[config.mk]
export PLATFORM = ihp-sg13g2
export DESIGN_NAME = pipe_hazard_ctrl
export DESIGN_NICKNAME = d
export VERILOG_FILES = /design/src/rtl/pipe_hazard_ctrl.sv
export SDC_FILE = /design/constraint.sdc
export NUM_CORES = 1
export LEC_CHECK = 0
export BUFFER_PORTS_ARGS = -buffer_cell sg13g2_buf_2
export CORE_UTILIZATION = 43
export CTS_CLUSTER_DIAMETER = 150
export DETAILED_ROUTE_END_ITERATION = 10
export GPL_TIMING_DRIVEN = 0
export PLACE_DENSITY = 0.68
export SLEW_MARGIN = 20
export SYNTH_ARGS = -nofsm -noshare
export SYNTH_HDL_FRONTEND = slang
export SYNTH_SLANG_ARGS = --single-unit
[constraint.sdc]
create_clock -name CLK -period 2.53 [get_ports CLK]
set_input_delay 0.506 -clock CLK [delete_from_list [all_inputs] [get_ports CLK]]
set_output_delay 0.506 -clock CLK [all_outputs]
set_load 0.02 [all_outputs]
[src/rtl/pipe_hazard_ctrl.sv]
// Pipeline hazard controller: data/instruction stalls, load-use interlock and redirect flush.
// Define HAZARD_FWD_EN to enable operand forwarding and the one-cycle load-use stall.
module pipe_hazard_ctrl #(
    parameter int NLATCH = 4,
    parameter int CNTW   = 16
) (
    input  logic              CLK,
    input  logic              nRST,
    input  logic              ihit,
    input  logic              dhit,
    input  logic              dmem_req,
    input  logic              redirect,
    input  logic [4:0]        id_rsel1,
    input  logic [4:0]        id_rsel2,
    input  logic [4:0]        ex_wsel,
    input  logic [4:0]        mem_wsel,
    input  logic              ex_regwr,
    input  logic              mem_regwr,
    input  logic              ex_is_load,
    output logic              pc_en,
    output logic [NLATCH-1:0] stage_en,
    output logic [NLATCH-1:0] stage_flush,
    output logic [1:0]        fwd_a,
    output logic [1:0]        fwd_b,
    output logic [CNTW-1:0]   stall_cnt,
    output logic [CNTW-1:0]   flush_cnt
);

    typedef enum logic [1:0] {RUN, DSTALL, LUSTALL, FLUSH} state_t;

    state_t state_q, state_d;
    logic   redir_pend_q;

    logic raw_ex_a, raw_ex_b, raw_mem_a, raw_mem_b;
    logic raw_ex, raw_mem, lu;
    logic dstall_c, flush_c, lustall_c;
    logic is_dstall, is_flush, is_lustall, is_imiss;

    function automatic logic [CNTW-1:0] sat_inc(input logic [CNTW-1:0] v);
        return (&v) ? v : v + {{(CNTW-1){1'b0}}, 1'b1};
    endfunction

    function automatic logic [1:0] fwd_sel(input logic ex_hit, input logic mem_hit,
                                           input logic ex_load);
        if (ex_hit)
            return ex_load ? 2'b00 : 2'b01;
        else if (mem_hit)
            return 2'b10;
        else
            return 2'b00;
    endfunction

    always_comb begin
        raw_ex_a  = ex_regwr  && (ex_wsel  != 5'd0) && (ex_wsel  == id_rsel1);
        raw_ex_b  = ex_regwr  && (ex_wsel  != 5'd0) && (ex_wsel  == id_rsel2);
        raw_mem_a = mem_regwr && (mem_wsel != 5'd0) && (mem_wsel == id_rsel1);
        raw_mem_b = mem_regwr && (mem_wsel != 5'd0) && (mem_wsel == id_rsel2);
        raw_ex    = raw_ex_a | raw_ex_b;
        raw_mem   = raw_mem_a | raw_mem_b;
        lu        = raw_ex & ex_is_load;
        dstall_c  = dmem_req & ~dhit;
        // A redirect that arrived during a data stall is still owed here.
        flush_c   = redirect | redir_pend_q;
`ifdef HAZARD_FWD_EN
        lustall_c = lu && (state_q != LUSTALL);
`else
        lustall_c = raw_ex | raw_mem | lu;
`endif
    end

    always_comb begin
        is_dstall  = 1'b0;
        is_flush   = 1'b0;
        is_lustall = 1'b0;
        is_imiss   = 1'b0;
        if (dstall_c)
            is_dstall = 1'b1;
        else if (flush_c)
            is_flush = 1'b1;
        else if (lustall_c)
            is_lustall = 1'b1;
        else if (!ihit)
            is_imiss = 1'b1;
    end

    always_comb begin
        state_d = RUN;
        if (is_dstall)
            state_d = DSTALL;
        else if (is_flush)
            state_d = FLUSH;
        else if (is_lustall)
            state_d = LUSTALL;
        else if (is_imiss)
            state_d = state_q;
    end

    always_comb begin
        pc_en       = ihit;
        stage_en    = '1;
        stage_flush = '0;
        if (is_dstall) begin
            pc_en    = 1'b0;
            stage_en = '0;
        end else if (is_flush) begin
            pc_en            = 1'b1;
            stage_flush[1:0] = 2'b11;
        end else if (is_lustall) begin
            pc_en          = 1'b0;
            stage_en[0]    = 1'b0;
            stage_flush[1] = 1'b1;
        end else if (is_imiss) begin
            pc_en          = 1'b0;
            stage_flush[0] = 1'b1;
        end
        if (!nRST) begin
            pc_en       = 1'b0;
            stage_en    = '0;
            stage_flush = '1;
        end
    end

    always_comb begin
`ifdef HAZARD_FWD_EN
        fwd_a = fwd_sel(raw_ex_a, raw_mem_a, ex_is_load);
        fwd_b = fwd_sel(raw_ex_b, raw_mem_b, ex_is_load);
`else
        fwd_a = 2'b00;
        fwd_b = 2'b00;
`endif
        if (!nRST) begin
            fwd_a = 2'b00;
            fwd_b = 2'b00;
        end
    end

    always_ff @(posedge CLK or negedge nRST) begin
        if (!nRST) begin
            state_q      <= RUN;
            redir_pend_q <= 1'b0;
            stall_cnt    <= '0;
            flush_cnt    <= '0;
        end else begin
            state_q      <= state_d;
            redir_pend_q <= is_dstall & flush_c;
            if (is_dstall | is_lustall)
                stall_cnt <= sat_inc(stall_cnt);
            if (is_flush)
                flush_cnt <= sat_inc(flush_cnt);
        end
    end

endmodule
; After elaboration in Yosys (flattened, before gate mapping)
; Index checks and enable logic that the tools add are counted.
[classes]
add_sub_neg = 2
reduce_logical = 12
eq_ne = 4
muxes = 26
n_bitwise = 12
[op_table]
columns = op, n
row1 = "adder 16 x 1 -> 16 bit, second input constant", 2
row2 = AND reduction 16 bit, 2
row3 = two-way mux 1 bit, 21
row4 = == test 5 bit, 4
row5 = nonzero test 5 bit, 2
row6 = two-way mux 4 bit, 2
row7 = logical AND 1 bit, 6
row8 = bitwise OR 1 bit, 6
row9 = two-way mux 2 bit, 2
row10 = AND reduction 2 bit, 2
row11 = AND 1 bit, 3
row12 = two-way mux 3 bit, 1
row13 = NOT 1 bit, 3
[word_totals]
reg_bits = 33
output_inout_bits = 45
elab_cells = 59
in_bits = 29

; Depth between registers and ports, before layout
; Gate-level depths: netlist of the first run.
[depth]
depth_word = 14
mapped_depth = 7
ltp_nobuf = 7

; Worst setup path after synthesis of the first run
; Ideal clock, no wire load.
[synth_path]
kind = input-to-output
from = in mem_wsel[0]
to = out pc_en
n_path_buf = 0
arrival_ns = 1.366
setup_slack_ns = 0.658
required_ns = 2.024
stages = 6
cell_sequence = or4_1 > o21ai_1 > nor2_1 > o21ai_1 > nand4_1 > o21ai_1
[synth_via]
elab_chain_cells = 14
[synth_lines]
columns = item, line_no
row1 = "start, declared", 16  ; input logic [4:0] mem_wsel,
row2 = nonzero test 5 bit, "56, 57"
row3 = logical AND 1 bit, "56, 57"
row4 = "logical AND 1 bit, on equally long branches", "56, 57"
row5 = bitwise OR 1 bit (*), 59  ; raw_mem = raw_mem_a | raw_mem_b;
row6 = bitwise OR 1 bit (*) (2 in a row), 67  ; lustall_c = raw_ex | raw_mem | lu;
row7 = two-way mux 1 bit, 80  ; else if (lustall_c)
row8 = two-way mux 1 bit, 78  ; else if (flush_c)
row9 = two-way mux 1 bit, 76  ; if (dstall_c)
row10 = two-way mux 1 bit, 112  ; end else if (is_imiss) begin
row11 = two-way mux 1 bit (*), 108  ; end else if (is_lustall) begin
row12 = two-way mux 1 bit (*), 105  ; end else if (is_flush) begin
row13 = two-way mux 1 bit (*), 102  ; if (is_dstall) begin
row14 = two-way mux 1 bit (*), 116  ; if (!nRST) begin
row15 = "end, declared", 20  ; output logic pc_en,
; Mark *: on every way between the ends. The rest lies on a longest branch, timed or not.

; Final worst setup path of the first run
[layout_path]
from = in ex_wsel[4]
to = out pc_en
[layout_via]
elab_chain_cells = 14
[layout_lines]
columns = item, line_no
row1 = "start, declared", 15  ; input logic [4:0] ex_wsel,
row2 = nonzero test 5 bit, "54, 55"
row3 = logical AND 1 bit, "54, 55"
row4 = "logical AND 1 bit, on equally long branches", "54, 55"
row5 = bitwise OR 1 bit (*), 58  ; raw_ex = raw_ex_a | raw_ex_b;
row6 = bitwise OR 1 bit or AND 1 bit (tied branches), "67, 60"
row7 = bitwise OR 1 bit (*), 67
row8 = two-way mux 1 bit, 80
row9 = two-way mux 1 bit, 78
row10 = two-way mux 1 bit, 76
row11 = two-way mux 1 bit, 112
row12 = two-way mux 1 bit (*), 108
row13 = two-way mux 1 bit (*), 105
row14 = two-way mux 1 bit (*), 102
row15 = two-way mux 1 bit (*), 116
; Marked as above.

==> results of run 1 <==
==> worst max-delay path by stage <==
| stage | slack [ps] | cells after the start | start | endpoint |
|---|---|---|---|---|
| 2_1_floorplan | 660 | 6 | mem_wsel[0] | pc_en |
| 3_3_place_gp | 360 | 8 | mem_wsel[0] | pc_en |
| 3_5_place_dp | 330 | 8 | ex_wsel[4] | pc_en |
| 4_1_cts | 320 | 8 | ex_wsel[4] | pc_en |
| 5_1_grt | 200 | 8 | ex_wsel[4] | pc_en |
| 6_report | 340 | 8 | ex_wsel[4] | pc_en |
==> logic make-up (layout without fill, tap and decap cells) <==
kind of cell / count (synthesis) / in the layout / share of synthesized area
other: 1 / 4 / 0.002128
buffers and inverters: 18 / 109 / 0.03883
AND/OR/NAND/NOR: 81 / 81 / 0.2186
multiplexers: 4 / 4 / 0.02128
XOR/XNOR: 45 / 45 / 0.1915
AO/OA/AOI/OAI: 19 / 19 / 0.05370
flip-flops: 33 / 33 / 0.4739
==> sequential cells by signal, summed over array words and instances (netlist names) <==
signal,cells
redir_pend_q,1
stall_cnt,16
flush_cnt,16
==> per-stage QoR <==
stage	worst slack, ps	util
floorplan	658.5	-
global placement	357.3	0.5246
detailed placement	332.9	0.5311
CTS	315.7	0.5530
global route	202.5	0.5530
finish	343.5	0.5530
==> area by class of cell <==
class,count,share of cell area
multi-input combinational,149,0.3876
timing repair buffer,75,0.1564
buffer,9,0.01955
sequential,33,0.3787
clock buffer,9,0.03060
inverter,9,0.01147
tie,4,0.006800
clock inverter,7,0.008925
==> layer usage <==
metal / part of all wire / vias up / wire, µm / track usage
Metal5: 0 / - / 0 / 0
Metal4: 0.018 / 0 / 122 / 0.003354
Metal2: 0.52 / 669 / 3433 / 0.1479
Metal3: 0.47 / 19 / 3101 / 0.1036
Metal1: - / 877 / - / -
==> synthesized netlist by cell type (all sizes together) <==
master	instances	area [µm²]
nor2b	1	9.072
nand4	9	97.98
o21ai	9	81.65
nand2	15	108.9
tielo	1	7.258
nand2b	3	27.22
nor2	24	185.1
or2	1	9.072
mux2	4	72.58
or4	2	29.03
nand3	6	54.43
and4	1	14.52
and2	2	18.14
or3	1	12.70
a21oi	6	54.43
and3	2	25.40
xor2	31	450.0
dfrbpq	33	1617
xnor2	14	203.2
nor3	11	99.79
nor4	3	54.43
buf	9	83.46
inv	9	48.99
a21o	2	25.40
a22oi	2	21.70
==> where the power goes <==
group / internal (µW) / total [µW] / switching, µW
Sequential: 870 / 946 / 76.5
Combinational: 154 / 343 / 190
Clock: 138 / 264 / 126
Total: 1160 / 1550 / 392
==> worst max-delay path, stage by stage <==
cell	delay, ps
sg13g2_buf_2	80
sg13g2_or4_1	210
sg13g2_o21ai_1	140
sg13g2_nor2_1	100
sg13g2_o21ai_1	290
sg13g2_nand4_1	180
sg13g2_o21ai_1	70
sg13g2_buf_2	120
==> summary.txt, run 1 <==
Timing
  • Final-report max-slew violation count: 0
  • Final setup fails: 0
  • Final setup TNS: 0 ps
  • Hold slack: between 200 and 300 ps
  • Unrepaired setup endpoints after global routing: no
  • Relative max-transition margin: 0.8761
  • Final Hold Violating Endpoints: 0
  • Clock period minus final worst setup slack: between 2000 and 2500 ps
  • Final cycle utilization of the critical path: 0.8642
  • Max-fanout violation count: 0
  • Fmax: between 400 and 500 MHz
  • Slew at the pin closest to its max-slew limit: 310.7 ps
  • Clock Skew: 4.381 ps

Floorplan
  • Number of cell rows: 23
  • Chip Width: around 120 µm
  • Core area: 0.007720 mm²
  • Y dimension of the die: about 120 µm
  • Initial core utilization: 0.4418
  • Ports placed on the boundary: 74
  • TAP cells: 0
  • Die outline area: around 0.015 mm²

Clock tree
  • CTS HTree Levels: 3
  • Clock latency reported for the late side of the worst-skew pair: approximately 210 ps
  • TritonCTS clock tree: built
  • Num CTS Buffers: 9
  • Post-CTS setup buffers: 0
  • Clock-pin slew on the worst setup and hold paths: about 40 ps
  • Number of buffers inserted by hold repair at cts: 0
  • Root buf cell: sg13g2_buf_4
  • Maximum clock insertion buffer count: 2
  • Cts repair resizes: 0
  • Total clock sinks: 33

Synth
  • Post-synth cell types: 29
  • Post-synth design cell area: 0.003411 mm²
  • Count of state elements after synthesis: 33
  • Total of warnings raised by yosys: 1
  • Post-Syn Instances: approximately 200
  • Post-synthesis area per instance: roughly 17 µm²
  • Proportion of synthesized chip area in sequential cells: 0.4739

Place
  • Last weighted congestion value of the routability-driven placer: between 0.5 and 0.6
  • PortBufs: between 60 and 70
  • Cell total after placement: 279
  • Standard cell area after detailed placement: just over 0.004 mm²
  • Post-DP HPWL: 5546 µm

Power
  • Peak supply drop: 3.714 mV
  • Post-layout total power: 1554 µW
  • LEAKAGE: between 0.2 and 0.25 µW
  • Power per Cell Area: between 300 and 400 mW/mm²

Route
  • Count of antenna-violating nets left after detailed routing: 0
  • Total number of vias: 1,565
  • DRC violation count after routing: 0
  • Count of TritonRoute iterations in the first routing pass: 4
  • First DRT Iteration DRCs: 54
  • Per-cell routed wire length: ~23 µm
  • Total wire length: 6657 µm
  • Post-DR vias/cell: about 5.3

Run
  • Max_cap viols: 0

Min path
  • Source of the worst hold timing path: flush_cnt[4]$_DFFE_PN0P_
  • WHS Path Cells: 1
  • Hold WC Path Type: reg2reg
  • Hold path endpoint: flush_cnt[4]$_DFFE_PN0P_

Outcome
  • Result of the run: completed

Setup path
  • Register-to-Register Path Depth: 7
  • Data arrival time of the critical path: around 1700 ps
  • R2R Setup Slk: roughly 1100 ps
  • WS Path Type: in2out
  • Capturing element type of the critical path: output pin
  • Capture instance of the worst register-to-register path: stall_cnt[3]$_DFFE_PN0P_
  • Req. time, crit path: 2020 ps
  • Startpoint types: primary input
  • Max Fanout on Critical Path: 6
  • Reg2reg start: stall_cnt[0]$_DFFE_PN0P_

Global routing
  • Via count of the first global-routing pass: between 1,500 and 2,000
  • GRT Overall Usage: 0.06227
  • Number of antenna violations at the first check in global routing: 0
  • First-pass GRT wire length: about 11,000 µm
  • Overall overflow remaining after global route: 0
  • Pin count of the biggest net entering global routing: 9

Final layout
  • Multi-input gate area in the final layout: around 0.0017 mm²
  • Final standard cell count with taps included and fillers excluded: just under 300
  • Area of all sequential standard cells: approximately 0.0016 mm²
  • Most frequent standard cell in the layout excluding fill and tap cells: sg13g2_buf_2
  • Filler cells: 451
  • Commonest non-fill, non-tap cells in the layout: sg13g2_buf_2 (69), sg13g2_dfrbpq_1 (33), sg13g2_xor2_1 (31)
  • Final layout net count: between 300 and 400
  • Final design instance area without fill: 0.004269 mm²
  • Fraction of layout instances using a drive strength above 1: 0.2847
  • Number of antenna cells inserted: 0
  • Layout-stage area growth over the synthesis result: 25.16%
Power figures use the tool's default switching activity.
==> inputs of run 2 (changes only) <==
Settings changed: BUFFER_PORTS_ARGS -buffer_cell sg13g2_buf_2 to -buffer_cell sg13g2_buf_4, CORE_ASPECT_RATIO set to 0.6, CORE_MARGIN set to 22.
==> run 2 against run 1 <==
Against the previous run: clock skew is essentially flat; count of clock-buffer cells in the layout did not move; register-to-register slack got worse by 80 ps; cell count unchanged; largest cell class unchanged.
==> summary.txt, run 2 (same netlist as run 1, synthesis figures left out) <==
Outcome
  • Result of the run: completed

Timing
  • Final-report max-slew violation count: 0 (unchanged)
  • Relative max-transition margin: 0.8832 (+0.007164)
  • Fmax: 450.2 MHz (-1.6%)
  • Final cycle utilization of the critical path: 0.8780 (+0.01380)
  • Clock Skew: 4.681 ps (+0.3001 ps)
  • Final Hold Violating Endpoints: 0 (unchanged)
  • Final setup TNS: 0 ps (unchanged)
  • Slew at the pin closest to its max-slew limit: 292.8 ps (-17.96 ps)
  • Final setup fails: 0 (unchanged)
  • Clock period minus final worst setup slack: 2221 ps (+34.93 ps)
  • Max-fanout violation count: 0 (unchanged)
  • Final worst setup slack: 308.6 ps (-34.93 ps)
  • Unrepaired setup endpoints after global routing: no

Setup path
  • Cells traversed along the worst timing path: buf_4 > or4_1 > o21ai_1 > nor2_1 > o21ai_1 > nand4_1 > o21ai_1 > buf_4
  • Register-to-Register Path Depth: 7 (unchanged)
  • Most common cell on crit path: sg13g2_o21ai_1
  • Dominant delay contributor by cell family on the critical path: compound AO/OA/AOI/OAI gates
  • Req. time, crit path: 2020 ps (about the same)
  • Library cell contributing the largest single delay on the critical path: sg13g2_o21ai_1
  • Startpoint types: primary input
  • Capturing element type of the critical path: output pin
  • WS Path Type: in2out
  • Data arrival time of the critical path: 1720 ps (+40 ps)
  • Number of buffers and inverters on the critical path: 2 (unchanged)
  • Number of stages on the worst setup path: 8 (unchanged)
  • Critical Path Max Stage Delay: 270 ps (-20 ps)
  • Max Fanout on Critical Path: 6 (unchanged)

Global routing
  • Grt Metal3 use: 0.09627 (-0.007346)
  • Via count of the first global-routing pass: 1,715 (+0.88%)
  • Layer carrying the most global-route usage: Metal2
  • First-pass GRT wire length: 11,280 µm (+4.8%)
  • Metal4 usage: 0 (-0.003354)
  • Pin count of the biggest net entering global routing: 9 (unchanged)
  • GRT Overall Usage: 0.05757 (-0.004698)
  • Number of antenna violations at the first check in global routing: 0 (unchanged)
  • Overall overflow remaining after global route: 0 (unchanged)
  • Metal2 usage in global routing: 0.1401 (-0.007728)

Power
  • Power per Cell Area: 350.5 mW/mm² (-3.7%)
  • Switching portion of total power: 0.2473 (-0.004810)
  • Share of power burned in the clock network: 0.162 (-0.008)
  • Internal: 1224 µW (+5.3%)
  • Switching power: 402.1 µW (+2.6%)
  • Proportion of power drawn by combinational gates: 0.252 (+0.031)
  • LEAKAGE: 0.2288 µW (-2.7%)
  • Peak supply drop: 3.492 mV (-6.0%)
  • Share of total power in sequential cells: 0.587 (-0.022)

Clock tree
  • Number of buffers inserted by hold repair at cts: 0 (unchanged)
  • Cts repair resizes: 0 (unchanged)
  • CTS HTree Levels: 3 (unchanged)
  • TritonCTS clock tree: built
  • Post-CTS setup buffers: 0 (unchanged)
  • Clock-pin slew on the worst setup and hold paths: 40 ps (about the same)
  • Clock latency reported for the late side of the worst-skew pair: 220 ps (about the same)
  • Root buf cell: sg13g2_buf_4
  • Total clock sinks: 33 (unchanged)
  • Maximum clock insertion buffer count: 2 (unchanged)
  • Num CTS Buffers: 9 (unchanged)

Final layout
  • Number of antenna cells inserted: 0 (unchanged)
  • Layout-stage area growth over the synthesis result: 36.01%
  • Final layout net count: 319 (unchanged)
  • Commonest non-fill, non-tap cells in the layout: sg13g2_buf_4 (77), sg13g2_dfrbpq_1 (33), sg13g2_xor2_1 (31)
  • Registers with the highest flip-flop counts: flush_cnt x16, stall_cnt x16, redir_pend_q x1
  • Most frequent standard cell in the layout excluding fill and tap cells: sg13g2_buf_4
  • Fraction of layout instances using a drive strength above 1: 0.2847 (unchanged)

Route
  • Count of TritonRoute iterations in the first routing pass: 4 (unchanged)
  • First DRT Iteration DRCs: 27 (-50%)
  • DRC violation count after routing: 0 (unchanged)
  • Total number of vias: 1,559 (-0.38%)
  • Per-cell routed wire length: 24.96 µm (+11%)
  • Count of antenna-violating nets left after detailed routing: 0 (unchanged)
  • Total wire length: 7362 µm (+11%)
  • Post-DR vias/cell: 5.285 (-0.38%)

Floorplan
  • Number of cell rows: 18 (-22%)
  • Initial core utilization: 0.4370 (-0.004827)
  • Ports placed on the boundary: 74 (unchanged)
  • Chip Width: 159.0 µm (+28%)
  • TAP cells: 0 (unchanged)
  • Die outline area: 0.01796 mm² (+17%)
  • Y dimension of the die: 113.0 µm (-8.9%)
  • Core area: 0.007806 mm² (+1.1%)

Min path
  • Hold WC Path Type: reg2reg
  • WHS Path Cells: 1 (unchanged)

Run
  • Max_cap viols: 0 (unchanged)

Place
  • Post-DP HPWL: 6258 µm (+13%)
  • Last weighted congestion value of the routability-driven placer: 0.4981 (-11%)
  • PortBufs: 68 (unchanged)
  • Post-Place Setup Slack: 337.5 ps (+4.645 ps)
-- run 2: cell count changes in the layout (fill, tap and decap cells not counted) --
| cell | delta |
|---|---|
| sg13g2_buf_4 | +68 |
| sg13g2_buf_2 | -68 |
-- run 2: metal layers --
metal / vias to the layer above / share of wire / wire, µm
Metal4: 0 / 0.00041 / 3
Metal5: - / 0 / 0
Metal2: 678 / 0.54 / 4009
Metal1: 879 / - / -
Metal3: 2 / 0.45 / 3349
-- run 2: layout make-up --
type | count | area (µm²)
fill | 418 | 3166
sequential | 33 | 1617
timing repair buffer | 75 | 1038
clock inverter | 7 | 38.10
buffer | 9 | 83.46
tie | 4 | 29.03
inverter | 9 | 48.99
multi-input combinational | 149 | 1655
clock buffer | 9 | 130.6
-- run 2: power by group through the flow --
stage / combinational [µW] / sequential, µW / clock (µW)
floorplan: 135 / 1010 / 0
global placement: 408 / 964 / 0
global route: 443 / 966 / 293
CTS: 419 / 956 / 272
finish: 410 / 954 / 263
detailed placement: 419 / 963 / 0
-- run 2: worst paths after layout --
check                                           end  slack [ps]                       from
hold reg to reg            flush_cnt[5]$_DFFE_PN0P_         300   flush_cnt[5]$_DFFE_PN0P_
setup / recovery                              pc_en         310                 ex_wsel[4]
setup reg to reg           stall_cnt[8]$_DFFE_PN0P_        1010  stall_cnt[12]$_DFFE_PN0P_
min in group asynchronous  flush_cnt[5]$_DFFE_PN0P_         620                       nRST
hold / removal             flush_cnt[5]$_DFFE_PN0P_         300   flush_cnt[5]$_DFFE_PN0P_
max in group asynchronous  stall_cnt[7]$_DFFE_PN0P_        1350                       nRST
-- run 2: metrics by stage --
step           hold WS, ps  power, µW  std cells  utilization  area, µm²
3_3_place_gp         282.5       1372        272       0.5662       4420
6_report             296.5       1626        295       0.5944       4639
4_1_cts              296.1       1646        295       0.5944       4639
3_5_place_dp         283.8       1382        279       0.5728       4471
2_1_floorplan        299.1       1143        204            -       3433
5_1_grt              307.1       1703        295       0.5944       4639
-- run 2: worst register-to-register path, stage delays in order, from the launching register on --
cell             delay, ps
sg13g2_dfrbpq_1        250
sg13g2_nand4_1         290
sg13g2_nor4_2          240
sg13g2_or3_1           140
sg13g2_o21ai_1         110
sg13g2_nor2_2          180
sg13g2_nor4_1           90
sg13g2_xor2_1          100
==> inputs of run 3 (changes only) <==
Settings changed: BUFFER_PORTS_ARGS -buffer_cell sg13g2_buf_4 to not set, DONT_BUFFER_PORTS set to 1, PLACE_DENSITY 0.68 to 0.6.
Clock period 2.53 ns to 2.04 ns, I/O delays scaled along.
==> run 3 against run 2 <==
Against the previous run: flip-flop and latch count did not move; critical path depth down 2; clock skew increased by 1.2 ps; sequential share of layout area is 10 points higher; design area is 22% lower; non-clock buffer count fell by 74; die area unchanged; combinational power decreased by 53%; wire length decreased by 9.9%; power up 11%; register-to-register slack got worse by 520 ps; critical path type unchanged; critical endpoint unchanged.
==> summary.txt, run 3 (same netlist as run 1, synthesis figures left out) <==
Outcome
  • Result of the run: completed

Power
  • Post-layout total power: 1800 µW (+11%)
  • Proportion of power drawn by combinational gates: 0.106 (-0.146)
  • Share of total power in sequential cells: 0.710 (+0.123)
  • Switching portion of total power: 0.2495 (+0.002221)
  • Power per Cell Area: 498.7 mW/mm² (+42%)
  • Share of power burned in the clock network: 0.184 (+0.022)
  • LEAKAGE: 0.2768 µW (+21%)
  • Internal: 1350 µW (+10%)
  • Switching power: 449.0 µW (+12%)
  • Peak supply drop: 2.434 mV (-30%)

Route
  • Wire length on Metal2: 3529 µm (-12%)
  • Post-DR vias/cell: 6.000 (+14%)
  • Count of TritonRoute iterations in the first routing pass: 4 (unchanged)
  • First DRT Iteration DRCs: 38 (+41%)
  • DRC violation count after routing: 0 (unchanged)
  • Detailed-routed wire length on Metal4: 2 µm (-33%)
  • Total number of vias: 1,326 (-15%)
  • Per-cell routed wire length: 30.01 µm (+20%)
  • Count of antenna-violating nets left after detailed routing: 0 (unchanged)
  • WL Metal3: 3100 µm (-7.4%)
  • Total wire length: 6632 µm (-9.9%)

Clock tree
  • Clock-pin slew on the worst setup and hold paths: 40 ps (about the same)
  • Post-CTS setup buffers: 0 (unchanged)
  • Clock latency reported for the late side of the worst-skew pair: 220 ps (about the same)
  • CTS HTree Levels: 3 (unchanged)
  • Total clock sinks: 33 (unchanged)
  • TritonCTS clock tree: built
  • Num CTS Buffers: 9 (unchanged)
  • Cts repair resizes: 0 (unchanged)
  • Root buf cell: sg13g2_buf_4
  • Maximum clock insertion buffer count: 2 (unchanged)
  • Number of buffers inserted by hold repair at cts: 0 (unchanged)

Global routing
  • GRT Overall Usage: 0.05305 (-0.004514)
  • Number of antenna violations at the first check in global routing: 0 (unchanged)
  • Pin count of the biggest net entering global routing: 38 (+29)
  • Via count of the first global-routing pass: 1,457 (-15%)
  • Overall overflow remaining after global route: 0 (unchanged)
  • First-pass GRT wire length: 10,240 µm (-9.3%)

Floorplan
  • Initial core utilization: 0.4370 (unchanged)
  • Ports placed on the boundary: 74 (unchanged)
  • Chip Width: 159.0 µm (unchanged)
  • TAP cells: 0 (unchanged)
  • Die outline area: 0.01796 mm² (unchanged)
  • Core area: 0.007806 mm² (unchanged)
  • Number of cell rows: 18 (unchanged)
  • Y dimension of the die: 113.0 µm (unchanged)

Final layout
  • Final design instance area without fill: 0.003609 mm² (-22%)
  • Layout-stage area growth over the synthesis result: 5.798%
  • Commonest non-fill, non-tap cells in the layout: sg13g2_dfrbpq_1 (33), sg13g2_xor2_1 (31), sg13g2_nor2_1 (21)
  • Fraction of layout instances using a drive strength above 1: 0.07240 (-0.2123)
  • Number of antenna cells inserted: 0 (unchanged)
  • Final layout net count: 245 (-23%)
  • Filler cells: 461 (+10%)
  • Registers with the highest flip-flop counts: flush_cnt x16, stall_cnt x16, redir_pend_q x1
  • Most frequent standard cell in the layout excluding fill and tap cells: sg13g2_dfrbpq_1

Timing
  • Relative max-transition margin: 0.8827 (about the same)
  • Final cycle utilization of the critical path: 0.9095
  • Final Hold Violating Endpoints: 0 (unchanged)
  • Final setup fails: 0 (unchanged)
  • Final-report max-slew violation count: 0 (unchanged)
  • Unrepaired setup endpoints after global routing: no
  • Clock Skew: 5.880 ps (+1.199 ps)
  • Hold slack: 284.0 ps (-12.52 ps)
  • Max-fanout violation count: 0 (unchanged)
  • Final setup TNS: 0 ps (unchanged)
  • Clock period minus final worst setup slack: roughly 1900 ps
  • Slew at the pin closest to its max-slew limit: 294.1 ps (+1.266 ps)
  • Fmax: 539.0 MHz

Setup path
  • Start point of the critical path: ex_wsel[4]
  • Number of buffers and inverters on the critical path: 0 (-2)
  • WS Path Type: in2out
  • Capturing element type of the critical path: output pin
  • Max Fanout on Critical Path: 6 (unchanged)
  • Startpoint types: primary input
  • Req. time, crit path: 1630 ps (-390 ps)
  • Cells traversed along the worst timing path: or4_1 > o21ai_1 > nor2_1 > o21ai_1 > nand4_1 > o21ai_1
  • Register-to-Register Path Depth: 7 (unchanged)
  • Library cell contributing the largest single delay on the critical path: sg13g2_o21ai_1
  • Critical Path Max Stage Delay: 280 ps (about the same)
  • Endpoint of the most critical setup path: pc_en
  • Number of stages on the worst setup path: 6 (-2)
  • Data arrival time of the critical path: 1450 ps (-270 ps)
  • Most common cell on crit path: sg13g2_o21ai_1
  • Capture instance of the worst register-to-register path: stall_cnt[8]$_DFFE_PN0P_
  • R2R Setup Slk: 490 ps (-520 ps)
  • Reg2reg start: stall_cnt[13]$_DFFE_PN0P_
  • Dominant delay contributor by cell family on the critical path: compound AO/OA/AOI/OAI gates

Place
  • Post-DP HPWL: 5460 µm (-13%)
  • PortBufs: 0 (-100%)
  • Last weighted congestion value of the routability-driven placer: 0.5148 (+3.4%)
  • Standard cell area after detailed placement: 0.003440 mm² (-23%)

Min path
  • Hold WC Path Type: in2async

Run
  • Max_cap viols: 0 (unchanged)
[run 3: power groups by stage]
stage	combinational (µW)	clock [µW]	sequential, µW
floorplan	167	0	1250
global placement	186	0	1300
detailed placement	192	0	1300
CTS	193	342	1290
global route	218	373	1310
finish	191	331	1280
[run 3: worst min path at each step]
stage | end | depth (start not counted) | from
2_1_floorplan | redir_pend_q$_DFF_PN0_ | 2 | redir_pend_q$_DFF_PN0_
3_3_place_gp | redir_pend_q$_DFF_PN0_ | 2 | redir_pend_q$_DFF_PN0_
3_5_place_dp | redir_pend_q$_DFF_PN0_ | 2 | redir_pend_q$_DFF_PN0_
4_1_cts | flush_cnt[9]$_DFFE_PN0P_ | 0 | nRST
5_1_grt | flush_cnt[9]$_DFFE_PN0P_ | 0 | nRST
6_report | stall_cnt[14]$_DFFE_PN0P_ | 0 | nRST
[run 3: cell type report]
cell class,instances,area (µm²),share of cell area
Buffer,9,83.46,0.02313
Clock buffer,9,130.6,0.03620
Clock inverter,7,38.10,0.01056
Inverter,9,48.99,0.01357
Multi-Input combinational cell,149,1655,0.4585
Sequential cell,33,1617,0.4480
Tie cell,4,29.03,0.008044
Timing Repair Buffer,1,7.258,0.002011
[run 3: stage by stage]
step / cells / setup WS (ps) / utilization
6_report: 221 / 184.6 / 0.4623
2_1_floorplan: 204 / 364.5 / -
4_1_cts: 221 / 194.0 / 0.4623
3_3_place_gp: 204 / 197.7 / 0.4398
5_1_grt: 221 / 103.4 / 0.4623
3_5_place_dp: 205 / 197.4 / 0.4407
[run 3: layer usage]
metal   up-vias  track usage  share of wire
Metal4        0            0        0.00030
Metal2      590       0.1261           0.53
Metal5        -            0              0
Metal3        2      0.09091           0.47
Metal1      734            -              -
[run 3: worst register-to-register path, stage delays in order (launching register included)]
cell and delay (ps):
sg13g2_dfrbpq_1 290, sg13g2_nand4_1 300, sg13g2_nor4_2 240, sg13g2_or3_1 130, sg13g2_o21ai_1 110, sg13g2_nor2_2 180
sg13g2_nor4_1 80, sg13g2_xor2_1 100
